[config.mk]
export PLATFORM = asap7
export DESIGN_NAME = video_frame_monitor
export DESIGN_NICKNAME = d
export VERILOG_FILES = /design/src/rtl/video_frame_monitor.sv
export SDC_FILE = /design/constraint.sdc
export NUM_CORES = 1
export LEC_CHECK = 0
export BUFFER_PORTS_ARGS = -buffer_cell BUFx2_ASAP7_75t_R
export CAP_MARGIN = 40
export CORE_UTILIZATION = 42
export CORNER = BC
export DETAILED_ROUTE_END_ITERATION = 10
export PLACE_DENSITY = 0.62
export SLEW_MARGIN = 10
export SYNTH_ARGS = -nofsm -noshare
export SYNTH_HDL_FRONTEND = slang
export SYNTH_SLANG_ARGS = --single-unit
[constraint.sdc]
# times in ps, capacitances in fF
create_clock -name clk -period 450 [get_ports clk]
set_input_delay 112.5 -clock clk [delete_from_list [all_inputs] [get_ports clk]]
set_output_delay 112.5 -clock clk [all_outputs]
set_load 2 [all_outputs]
[src/rtl/video_frame_monitor.sv]
// video_frame_monitor: passive hsync/vsync/rgb tap measuring line length, lines per frame and a per-frame checksum.
module video_frame_monitor #(
    parameter int RGB_W      = 3,
    parameter int CNT_W      = 12,
    parameter int CHK_W      = 16,
    parameter int FRM_W      = 16,
    parameter int H_TOTAL    = 256,
    parameter int V_TOTAL    = 262,
    parameter bit SYNC_POL   = 1'b1,
    parameter int NUM_FRAMES = 0
) (
    input  logic             clk,
    input  logic             reset,
    input  logic             pix_en,
    input  logic             hsync,
    input  logic             vsync,
    input  logic             display_on,
    input  logic [RGB_W-1:0] rgb,
    output logic [CNT_W-1:0] line_len,
    output logic [CNT_W-1:0] frame_lines,
    output logic [CHK_W-1:0] frame_chk,
    output logic [FRM_W-1:0] frame_cnt,
    output logic             frame_valid,
    output logic             h_err,
    output logic             v_err,
    output logic             done
);
    typedef enum logic [1:0] {SYNC_WAIT, MEASURE, DONE} state_t;
    state_t state_q, state_d;
    logic hs_prev_q, hs_prev_d, vs_prev_q, vs_prev_d;
    logic hl_err_q, hl_err_d, skip_q, skip_d;
    logic fv_q, fv_d, herr_q, herr_d, verr_q, verr_d, done_q, done_d;
    logic [CNT_W-1:0] h_cnt_q, h_cnt_d, v_cnt_q, v_cnt_d;
    logic [CNT_W-1:0] line_len_q, line_len_d, frame_lines_q, frame_lines_d;
    logic [CHK_W-1:0] chk_q, chk_d, frame_chk_q, frame_chk_d;
    logic [FRM_W-1:0] frame_cnt_q, frame_cnt_d;
    logic hs_act, vs_act, run, hs_edge, vs_edge, line_bad;
    logic [CNT_W-1:0] h_inc, v_inc, v_seen;
    logic [CHK_W-1:0] chk_pix, chk_next;
    always_comb begin
        hs_act   = hsync == SYNC_POL;
        vs_act   = vsync == SYNC_POL;
        run      = pix_en && state_q != DONE;
        hs_edge  = run && hs_act && !hs_prev_q;
        vs_edge  = run && vs_act && !vs_prev_q;
        h_inc    = &h_cnt_q ? h_cnt_q : h_cnt_q + CNT_W'(1);
        v_inc    = &v_cnt_q ? v_cnt_q : v_cnt_q + CNT_W'(1);
        // a line ending on the vsync sample still belongs to the closing frame
        v_seen   = hs_edge ? v_inc : v_cnt_q;
        line_bad = hs_edge && state_q == MEASURE && !skip_q && h_cnt_q != CNT_W'(H_TOTAL);
        chk_pix  = display_on ? CHK_W'(rgb) : '0;
        chk_next = ((chk_q << 1) | (chk_q >> (CHK_W - 1))) ^ chk_pix;
        state_d       = state_q;
        hs_prev_d     = hs_prev_q;
        vs_prev_d     = vs_prev_q;
        hl_err_d      = hl_err_q;
        skip_d        = skip_q;
        fv_d          = 1'b0;
        herr_d        = herr_q;
        verr_d        = verr_q;
        done_d        = done_q;
        h_cnt_d       = h_cnt_q;
        v_cnt_d       = v_cnt_q;
        line_len_d    = line_len_q;
        frame_lines_d = frame_lines_q;
        chk_d         = chk_q;
        frame_chk_d   = frame_chk_q;
        frame_cnt_d   = frame_cnt_q;
        if (run) begin
            hs_prev_d  = hs_act;
            vs_prev_d  = vs_act;
            h_cnt_d    = hs_edge ? CNT_W'(1) : h_inc;
            line_len_d = hs_edge ? h_cnt_q : line_len_q;
            v_cnt_d    = v_seen;
            chk_d      = display_on ? chk_next : chk_q;
            hl_err_d   = hl_err_q | line_bad;
            skip_d     = (hs_edge && state_q == MEASURE) ? 1'b0 : skip_q;
            if (vs_edge) begin
                v_cnt_d = hs_edge ? CNT_W'(1) : '0;
                chk_d   = chk_pix;
                if (state_q == SYNC_WAIT) begin
                    state_d  = MEASURE;
                    skip_d   = 1'b1;
                    hl_err_d = 1'b0;
                    h_cnt_d  = hs_edge ? CNT_W'(1) : '0;
                end else begin
                    frame_lines_d = v_seen;
                    frame_chk_d   = chk_q;
                    frame_cnt_d   = frame_cnt_q + FRM_W'(1);
                    herr_d        = hl_err_q | line_bad;
                    verr_d        = v_seen != CNT_W'(V_TOTAL);
                    hl_err_d      = 1'b0;
                    fv_d          = 1'b1;
                    if (NUM_FRAMES != 0 && frame_cnt_d == FRM_W'(NUM_FRAMES)) begin
                        state_d = DONE;
                        done_d  = 1'b1;
                    end
                end
            end
        end
    end
    always_ff @(posedge clk or negedge reset) begin
        if (!reset) begin
            state_q       <= SYNC_WAIT;
            hs_prev_q     <= 1'b0;
            vs_prev_q     <= 1'b0;
            hl_err_q      <= 1'b0;
            skip_q        <= 1'b0;
            fv_q          <= 1'b0;
            herr_q        <= 1'b0;
            verr_q        <= 1'b0;
            done_q        <= 1'b0;
            h_cnt_q       <= '0;
            v_cnt_q       <= '0;
            line_len_q    <= '0;
            frame_lines_q <= '0;
            chk_q         <= '0;
            frame_chk_q   <= '0;
            frame_cnt_q   <= '0;
        end else begin
            state_q       <= state_d;
            hs_prev_q     <= hs_prev_d;
            vs_prev_q     <= vs_prev_d;
            hl_err_q      <= hl_err_d;
            skip_q        <= skip_d;
            fv_q          <= fv_d;
            herr_q        <= herr_d;
            verr_q        <= verr_d;
            done_q        <= done_d;
            h_cnt_q       <= h_cnt_d;
            v_cnt_q       <= v_cnt_d;
            line_len_q    <= line_len_d;
            frame_lines_q <= frame_lines_d;
            chk_q         <= chk_d;
            frame_chk_q   <= frame_chk_d;
            frame_cnt_q   <= frame_cnt_d;
        end
    end
    assign line_len    = line_len_q;
    assign frame_lines = frame_lines_q;
    assign frame_chk   = frame_chk_q;
    assign frame_cnt   = frame_cnt_q;
    assign frame_valid = fv_q;
    assign h_err       = herr_q;
    assign v_err       = verr_q;
    assign done        = done_q;
endmodule

==> results of run 1 <==
## logic make-up (layout without fill, tap and decap cells)
| kind of cell | count (synthesis) | after routing |
|---|---|---|
| AND/OR/NAND/NOR | 159 | 159 |
| buffers and inverters | 118 | 183 |
| AO/OA/AOI/OAI | 107 | 107 |
| flip-flops | 104 | 104 |
| XOR/XNOR | 19 | 19 |
| other | 2 | 105 |
## per-stage QoR
stage | util (%) | hold slack [ps] | cell area [µm²] | setup slack [ps]
after CTS | 49.59 | 39.20 | 87.51 | 159.1
after detailed placement | 48.70 | 39.01 | 85.93 | 105.2
after global routing | 49.59 | 40.66 | 87.51 | 149.6
after floorplan | - | 36.88 | 79.55 | 162.9
after global placement | 48.70 | 38.55 | 85.93 | 106.1
final | 49.59 | 39.40 | 87.51 | 154.0
## state kept, by name, summed over array words and instances (netlist names)
register / flops
chk_q: 16
frame_chk: 16
frame_cnt: 16
frame_lines: 12
frame_valid: 1
h_cnt_q: 12
h_err: 1
hl_err_q: 1
hs_prev_q: 1
line_len: 12
skip_q: 1
state_q: 1
v_cnt_q: 12
v_err: 1
vs_prev_q: 1
## layout by cell type (no fill, tap or decap), types with 2 or more instances in the layout
master and n:
OAI22x1_ASAP7_75t_R 2, BUFx2_ASAP7_75t_R 69, AND4x1_ASAP7_75t_R 6, NAND3x2_ASAP7_75t_R 2, DFFASRHQNx1_ASAP7_75t_R 104, TIEHIx1_ASAP7_75t_R 104, AND3x1_ASAP7_75t_R 12, AOI21x1_ASAP7_75t_R 8
OR3x1_ASAP7_75t_R 37, AND2x2_ASAP7_75t_R 15, AND5x1_ASAP7_75t_R 3, OR5x1_ASAP7_75t_R 7, BUFx4_ASAP7_75t_R 9, NAND2x1_ASAP7_75t_R 39, OAI21x1_ASAP7_75t_R 10, AO32x1_ASAP7_75t_R 3
INVx1_ASAP7_75t_R 93, NOR3x1_ASAP7_75t_R 2, BUFx3_ASAP7_75t_R 7, OA21x2_ASAP7_75t_R 39, OA211x2_ASAP7_75t_R 19, XNOR2x2_ASAP7_75t_R 18, INVx3_ASAP7_75t_R 2, NOR2x1_ASAP7_75t_R 14
OR2x2_ASAP7_75t_R 11, OR4x1_ASAP7_75t_R 9, AO21x1_ASAP7_75t_R 23
## final cells by class
class / instances / area (µm²)
Multi-Input combinational cell: 285 / 29.50
Fill cell: 970 / 88.95
Clock inverter: 4 / 0.3353
Timing Repair Buffer: 74 / 5.497
Tap cell: 98 / 2.858
Tie cell: 105 / 4.593
Inverter: 93 / 4.068
Clock buffer: 12 / 1.239
Sequential cell: 104 / 39.42
## worst max-delay path, stage by stage
cell	delay [ps]
BUFx2_ASAP7_75t_R	42
AND3x1_ASAP7_75t_R	27
NAND2x1_ASAP7_75t_R	45
INVx1_ASAP7_75t_R	12
BUFx3_ASAP7_75t_R	35
OA211x2_ASAP7_75t_R	43
AO21x1_ASAP7_75t_R	16
## worst max-delay path by stage
stage	start	to	slack [ps]	cells past startpoint
2_1_floorplan	pix_en	frame_cnt[13]	163	7
3_3_place_gp	pix_en	frame_lines[0]	106	7
3_5_place_dp	pix_en	frame_lines[0]	105	7
4_1_cts	pix_en	frame_lines[0]	159	7
5_1_grt	pix_en	frame_lines[0]	150	7
6_report	pix_en	frame_lines[0]	154	7
## power by group
| part | internal (W) | switching, W |
|---|---|---|
| registers | 0.000353 | 0.0000456 |
| clock network | 0.0000694 | 0.000118 |
| logic | 0.000124 | 0.000124 |
## metal layers
layer  wire length (µm)  vias to the layer above  track usage [%]  share of wire [%]
M7                    0                        -                0                  0
M3                  673                      274            14.31                 47
M5                   50                        0            2.852                3.5
M6                    0                        0                0                  0
M2                  574                     2886            18.35                 40
M4                  120                       49            2.147                8.5
M1                    -                     1881                -                  -
==> impl_results.md, run 1 <==
- Status: finished clean
- Compound-Gate Fraction of Synth Area: 15.21%
- DRC violation total after the first TritonRoute iteration: 118
- Cell row count: 49
- Mean Syn Cell Area: 0.1474 µm²
- Dominant combinational cell family by area after synthesis: simple AND/OR/NAND/NOR gates
- Avg Vias per Cell: 6.568
- Number of diodes: 0
- Worst Path Max Fanout: 32
- Min Clock Period, post-route: 296.0 ps
- Final net count: 681
- Post-synthesis instance area: 75.04 µm²
- Setup-violating endpoint count in the final report: 0
- Clock-pin slew of the registers on the worst-case setup and hold paths: 22 ps
- Number of top-level pins: 69
- RePlAce Congestion: 0.5437
- Post-synthesis cell type with the largest combined area: DFFASRHQNx1_ASAP7_75t_R
- Initial Util: 42.53%
- Deepest level of the CTS H-tree: 3
- Critical path data arrival time: 341 ps
- Sequential cell area fraction in the yosys report: 52.54%
- Post-cts gate resize count: 0
- Post-synthesis simple-gate area fraction: 20.01%
- Warnings from Yosys: 1
- Launching element type of the critical path: primary input
- Routed len/inst: 1.831 µm
- Max-slew headroom: 61.10%
- Overflow left after global routing: 0
- Top cells by instance count after synthesis: 104 x DFFASRHQNx1_ASAP7_75t_R, 93 x INVx1_ASAP7_75t_R, 39 x NAND2x1_ASAP7_75t_R, 39 x OA21x2_ASAP7_75t_R, 37 x OR3x1_ASAP7_75t_R
- Global-route total usage across every layer: 7.627%
- Setup Fix Bufs, Post-CTS: 0
- Share of layout cells above drive strength 1: 29.10%
- Post-Synthesis Cells: 509
- CTS max path bufs: 2
- Global-route wire length before repair: 2289 µm
- Worst hold path type: reg -> reg
- HP Start: frame_lines[1]
- Leakage power summed over all cells: 40.76 nW
- TritonCTS clock tree: built
- Area of the die: 236.1 µm²
- Number of flip-flops and latches in the synthesized netlist: 104
- Highest ir drop seen on vdd: 2236 µV
- Total of buffers placed on input and output ports: 67
- Sort of element at the end of the critical path: register
- Detailed-route wire length: 1419 µm
- Final HPWL from detailed placement: 984.3 µm
- Reg2Reg Depth: 6
- Length of the first detailed-routing pass in iterations: 4
- Horizontal die dimension: 15.37 µm
- Worst slew pin tran: 124.5 ps
- Worst Path Class, Setup: in -> reg
- # DRC: 0
- Hold bufs inserted after CTS: 0
- Maximum number of pins on one net before global-route repair: 45
- Slew Limit Fails: 0
- Sink of the worst hold path: frame_lines[1]
- Final-report hold violation count: 0
- Crit Reg-Reg Endpoint: h_cnt_q[4]
- Setup TNS: 0 ps
- Floorplan core area: 176.5 µm²
- Via count of the first global-routing pass: 4695
- Launching point of the worst reg2reg path: h_cnt_q[0]
- Clock latency on the worst-skew pair: 50 ps
- Pwr Total: 0.0008351 W
- Routed vias: 5090
- Area Overhead vs Synth: 16.61%
- Clock tree root driver cell: BUFx4_ASAP7_75t_R
- FF-to-FF setup slack: 211 ps
- Share of the synthesized area in the top cell type: 52.54%
- Required time at the endpoint of the critical path: 495 ps
- Floorplan die height: 15.37 µm
- Hold Path Depth: 1
- Post-route clock period utilization: 65.77%
- Placed cell count: 759
- Post-Route Skew: 3.285 ps
- Number of distinct library cell variants in the gate-level netlist after synthesis: 34
- Count of non-filler cells in the finished layout: 775
- Arithmetic-cell share of the synthesized area counting full adders, half adders and majority gates: 0%
- Power per unit of standard cell area: 9543 nW/µm²
- Cell with the most instances after synthesis: DFFASRHQNx1_ASAP7_75t_R
- RSZ-0062 raised after global routing: false
- Clock sink count: 104
- Count of nets left with antenna violations after detail routing: 0
- TritonCTS buffer count: 9
- F_max: 3379 MHz
- Dominant register cell in the synthesized netlist: DFFASRHQNx1_ASAP7_75t_R
- Xor/xnor cell area share of the yosys netlist: 4.080%
- Maxcap violations: 0
- Synth async-reset ratio: 100.0%
- Top post-synthesis cells by area: DFFASRHQNx1_ASAP7_75t_R 53%, INVx1_ASAP7_75t_R 5.4%, OA21x2_ASAP7_75t_R 5.3%
No activity file was read; power rests on OpenSTA's default activity.
==> run 2, diff against run 1 <==
clock period = 310 ps   (was 450 ps; I/O delays follow)
==> run 2 against run 1 <==
Via count decreased by 0.55%. Non-clock buffer count grew 1. Register-to-register slack worse by 140 ps. Setup slack worse by 82 ps. Global-route usage barely moved. Combinational power rose by 45%. First-iteration DRC count is 5.9% higher. Clock power rose by 67%. Cell area up 0.58%. Critical endpoint is now h_cnt_q[4]. Highest routed layer unchanged.
==> impl_results.md, run 2 (synthesized netlist as in run 1, its figures left out) <==
- Max-slew headroom: 39.51%
- Setup TNS: 0 ps
- Maxcap violations: 0
- Critical path data arrival time: 276 ps
- Hold Path Depth: 1
- CTS max path bufs: 2
- Status: finished clean
- Hold bufs inserted after CTS: 0
- Leakage power summed over all cells: 41.34 nW
- Area Overhead vs Synth: 17.29%
- Min Clock Period, post-route: 237.5 ps
- CP max stage cell: DFFASRHQNx1_ASAP7_75t_R
- Highest ir drop seen on vdd: 3505 µV
- Number of top-level pins: 69
- Setup Fix Bufs, Post-CTS: 0
- Clock latency on the worst-skew pair: 50 ps
- Floorplan die height: 15.37 µm
- TritonCTS clock tree: built
- Sink of the worst hold path: frame_chk[13]
- Maximum number of pins on one net before global-route repair: 105
- Switching power share of the total: 33.21%
- Setup-violating endpoint count in the final report: 0
- Horizontal die dimension: 15.37 µm
- Post-Route Skew: 3.477 ps
- HP Start: frame_chk[13]
- Final-report hold violation count: 0
- Number of diodes: 0
- Count of non-filler cells in the finished layout: 776
- Internal power summed over all cells: 0.0008357 W
- # DRC: 0
- Slew Limit Fails: 0
- Global-route wire length before repair: 2289 µm
- Part of the power in the clock network: 24.9%
- Clock-pin slew of the registers on the worst-case setup and hold paths: 22 ps
- Count of buffering cells on the critical path with inverters included: 0
- Power per unit of standard cell area: 14220 nW/µm²
- Routed len/inst: 1.825 µm
- Cell row count: 49
- Via count of the first global-routing pass: 4657
- Routed vias: 5062
- Area of the die: 236.1 µm²
- RePlAce Congestion: 0.5643
- Worst Path Max Fanout: 9
- Required time at the endpoint of the critical path: 349 ps
- Launching element type of the critical path: register
- Pwr Total: 0.001251 W
- Worst hold path type: reg -> reg
- Deepest level of the CTS H-tree: 3
- TritonCTS buffer count: 9
- Stage delay of the slowest cell on the critical path: 68 ps
- FF-to-FF setup slack: 73 ps
- Final HPWL from detailed placement: 998.8 µm
- Crit Reg-Reg Endpoint: h_cnt_q[4]
- RSZ-0062 raised after global routing: false
- Clock tree root driver cell: BUFx4_ASAP7_75t_R
- WP depth: 6
- Kind of cell adding the most delay to the critical path: simple AND/OR/NAND/NOR gates
- Reg2Reg Depth: 6
- Post-cts gate resize count: 0
- Final net count: 682
- Global-route total usage across every layer: 7.578%
- Share of layout cells above drive strength 1: 29.20%
- Total of buffers placed on input and output ports: 67
- Sort of element at the end of the critical path: register
- Count of nets left with antenna violations after detail routing: 0
- Length of the first detailed-routing pass in iterations: 3
- Part of the total power dissipated in sequential elements: 46.3%
- Detailed-route wire length: 1416 µm
- F_max: 4211 MHz
- Avg Vias per Cell: 6.523
- Overflow left after global routing: 0
- Worst slew pin tran: 193.6 ps
- Switching Power: 0.0004155 W
- Post-route clock period utilization: 76.61%
- Clock sink count: 104
- Worst Path Class, Setup: reg -> reg
- Launching point of the worst reg2reg path: h_cnt_q[0]
- DRC violation total after the first TritonRoute iteration: 125
- Commonest cells after routing, fill and taps aside: 104 x DFFASRHQNx1_ASAP7_75t_R, 104 x TIEHIx1_ASAP7_75t_R, 93 x INVx1_ASAP7_75t_R
- Placed cell count: 760
- Floorplan core area: 176.5 µm²
- Cell Chain, Critical Path: OR3x1, OR5x1, OA21x2, AND4x1, XNOR2x2, AND2x2
- Initial Util: 42.53%
- Combinational share of power: 28.8%
==> run 2: worst max-delay path by stage <==
stage	slack, ps	end	startpoint
floorplan	58	frame_cnt[13]	pix_en
global placement	46	h_cnt_q[7]	pix_en
detailed placement	44	h_cnt_q[7]	pix_en
CTS	73	frame_cnt[13]	frame_cnt[0]
global route	67	frame_chk[15]	state_q[0]
finish	73	h_cnt_q[4]	h_cnt_q[0]
==> run 2: worst register-to-register path: stages, from the launching register on <==
cell and delay [ps]:
DFFASRHQNx1_ASAP7_75t_R 68, OR3x1_ASAP7_75t_R 36, OR5x1_ASAP7_75t_R 45, OA21x2_ASAP7_75t_R 25
AND4x1_ASAP7_75t_R 17, XNOR2x2_ASAP7_75t_R 21, AND2x2_ASAP7_75t_R 14
==> run 2: power groups by stage <==
stage | Sequential, W | Combinational (W) | Clock [W]
2_1_floorplan | 0.000580 | 0.000270 | 0
3_3_place_gp | 0.000591 | 0.000360 | 0
3_5_place_dp | 0.000592 | 0.000363 | 0
4_1_cts | 0.000579 | 0.000364 | 0.000318
5_1_grt | 0.000585 | 0.000381 | 0.000333
6_report | 0.000579 | 0.000360 | 0.000312
==> run 2: per-stage QoR <==
stage	utilization (%)	instance area, µm²	setup WS, ps	hold slack [ps]
final	49.88	88.02	72.52	39.65
after detailed placement	48.78	86.08	43.58	39.76
after global routing	49.88	88.02	66.95	39.50
after global placement	48.78	86.08	46.01	39.43
after CTS	49.88	88.02	73.49	39.89
after floorplan	-	79.55	57.91	36.88
==> run 2: metal layers <==
layer,wire (µm),share of wire (%),global-route usage [%]
M2,577,41,18.14
M3,671,47,14.26
M4,112,7.9,2.164
M5,55,3.9,2.834
M6,0,0,0
M7,0,0,0
==> run 2: area by class of cell <==
cell class,instances,area (µm²)
Fill cell,939,88.44
Sequential cell,104,39.42
Multi-Input combinational cell,285,29.50
Timing Repair Buffer,75,5.642
Tie cell,105,4.593
Inverter,93,4.068
Tap cell,98,2.858
Clock buffer,13,1.677
Clock inverter,3,0.2624
==> run 3, diff against run 2 <==
PLACE_DENSITY = 0.65   (was 0.62)
clock period = 217 ps   (was 310 ps; I/O delays follow)
==> run 3 against run 2 <==
Cell area rose by 5.3%. Critical path depth did not move. Clock skew fell by 0.055 ps. Clock power rose by 36%. Clock-buffer cell count rose by 1. Hold slack got worse by 32 ps. Maximum frequency rose by 12%. Critical path type unchanged. Largest power group unchanged.
==> impl_results.md, run 3 (synthesized netlist as in run 1, its figures left out) <==
- Length of the first detailed-routing pass in iterations: 3
- Min Clock Period, post-route: 212.7 ps
- Critical path data arrival time: 250 ps
- CP max stage cell: DFFASRHQNx1_ASAP7_75t_R
- Post-route clock period utilization: 98.02%
- Clock tree root driver cell: BUFx4_ASAP7_75t_R
- Final-report hold violation count: 0
- Via count of the first global-routing pass: 4829
- Clock latency on the worst-skew pair: 49 ps
- Initial Util: 42.53%
- Floorplan core area: 176.5 µm²
- F_max: 4701 MHz
- Horizontal die dimension: 15.37 µm
- Setup WS pre-CTS: -1.682 ps
- Number of diodes: 0
- Count of nets left with antenna violations after detail routing: 0
- Floorplan die height: 15.37 µm
- Sort of element at the end of the critical path: register
- Slew Limit Fails: 0
- Highest ir drop seen on vdd: 4726 µV
- Number of top-level pins: 69
- Cell row count: 49
- RePlAce Congestion: 0.5646
- Worst Path Max Fanout: 5
- # DRC: 0
- Required time at the endpoint of the critical path: 254 ps
- Final net count: 736
- Final core utilization: 52.54%
- Setup TNS: 0 ps
- Status: finished clean
- Share of layout cells above drive strength 1: 34.34%
- CTS max path bufs: 2
- Setup-violating endpoint count in the final report: 0
- WP depth: 6
- Overflow left after global routing: 0
- Routed len/inst: 1.723 µm
- Maxcap violations: 0
- Global-route wire length before repair: 2321 µm
- Crit Reg-Reg Endpoint: h_cnt_q[4]
- Count of non-filler cells in the finished layout: 829
- Cell Chain, Critical Path: OR3x1, OR5x1, OA21x2, AND4x1, XNOR2x2, AND2x2
- Area Overhead vs Synth: 23.55%
- Post-Route Skew: 3.422 ps
- Launching element type of the critical path: register
- Routed vias: 5303
- Worst Path Class, Setup: reg -> reg
- TritonCTS clock tree: built
- Count of buffering cells on the critical path with inverters included: 0
- Deepest level of the CTS H-tree: 3
- Kind of cell adding the most delay to the critical path: simple AND/OR/NAND/NOR gates
- Power per unit of standard cell area: 19590 nW/µm²
- Number of fillers in the final layout: 955
- RSZ-0062 raised after global routing: false
- Clock sink count: 104
- TritonCTS buffer count: 9
- Crit. Startpoint: h_cnt_q[0]
- Area of the die: 236.1 µm²
- Maximum number of pins on one net before global-route repair: 49
- Global-route total usage across every layer: 7.645%
- Clock-pin slew of the registers on the worst-case setup and hold paths: 22 ps
- Max-slew headroom: 77.38%
- Placed cell count: 812
- DRC violation total after the first TritonRoute iteration: 131
- Reg2Reg Depth: 6
- Final HPWL from detailed placement: 1057 µm
- Worst hold path type: in -> async
- Post-cts gate resize count: 0
- Avg Vias per Cell: 6.397
- Capturing element of the worst setup path: h_cnt_q[4]
- Detailed-route wire length: 1428 µm
- Commonest cells after routing, fill and taps aside: 104 x DFFASRHQNx1_ASAP7_75t_R, 104 x TIEHIx1_ASAP7_75t_R, 93 x INVx1_ASAP7_75t_R
- Total of buffers placed on input and output ports: 67
- FF-to-FF setup slack: 4 ps
- Leakage power summed over all cells: 47.50 nW
- Launching point of the worst reg2reg path: h_cnt_q[0]
- Stage delay of the slowest cell on the critical path: 49 ps
- Fin Hold WS: 7.233 ps
- Worst slew pin tran: 72.37 ps
- Setup WS post-layout: 4.296 ps
run 3: changes by cell type in the layout (fill, tap and decap cells not counted), sizes merged:
cell	delta
INV	-2
BUF	+55
run 3: per-layer routing:
| layer | wire [µm] | up-vias | part of all wire, % | global-route usage [%] |
|---|---|---|---|---|
| M6 | 0 | 0 | 0 | 0 |
| M4 | 129 | 53 | 9.0 | 2.062 |
| M3 | 678 | 276 | 47 | 14.72 |
| M5 | 54 | 0 | 3.8 | 2.799 |
| M1 | - | 1990 | - | - |
| M2 | 565 | 2984 | 40 | 18.08 |
| M7 | 0 | - | 0 | 0 |
run 3: timing repair:
| item | in CTS | in global routing |
|---|---|---|
| setup buffers | 0 | 1 |
| setup endpoints to repair | 0 | 3 |
| hold buffers | 1 | 0 |
| endpoints found under the hold margin | 1 | 0 |
run 3: area by class of cell:
| cell class | instances | area, µm² | area share (%) |
|---|---|---|---|
| Sequential cell | 104 | 39.42 | 42.52 |
| Timing Repair Buffer | 129 | 10.53 | 11.35 |
| Inverter | 93 | 4.068 | 4.387 |
| Clock buffer | 14 | 1.648 | 1.777 |
| Tie cell | 105 | 4.593 | 4.954 |
| Multi-Input combinational cell | 285 | 29.50 | 31.81 |
| Clock inverter | 1 | 0.1021 | 0.1101 |
| Tap cell | 98 | 2.858 | 3.082 |
run 3: per-stage QoR:
stage	total power [W]	cell area, µm²
floorplan	0.001214	79.58
global placement	0.001407	90.80
detailed placement	0.001413	90.80
CTS	0.001827	92.63
global route	0.001879	92.71
finish	0.001816	92.71
run 3: worst reg2reg max path, stage by stage, from the launching register on:
cell and delay (ps):
DFFASRHQNx1_ASAP7_75t_R 49, OR3x1_ASAP7_75t_R 29, OR5x1_ASAP7_75t_R 45, OA21x2_ASAP7_75t_R 25
AND4x1_ASAP7_75t_R 17, XNOR2x2_ASAP7_75t_R 21, AND2x2_ASAP7_75t_R 14
run 3: power breakdown:
group          switching [W]  internal, W
Clock               0.000236     0.000187
Combinational       0.000293     0.000300
Sequential         0.0000670     0.000733
run 3: worst min-delay path by stage:
| stage | slack, ps | endpoint | start |
|---|---|---|---|
| after floorplan | 37 | frame_lines[1] | frame_lines[1] |
| final | 7 | frame_cnt[10] | reset |
| after CTS | 5 | frame_cnt[10] | reset |
| after global routing | 3 | frame_cnt[10] | reset |
| after detailed placement | 40 | frame_chk[13] | frame_chk[13] |
| after global placement | 40 | frame_chk[13] | frame_chk[13] |
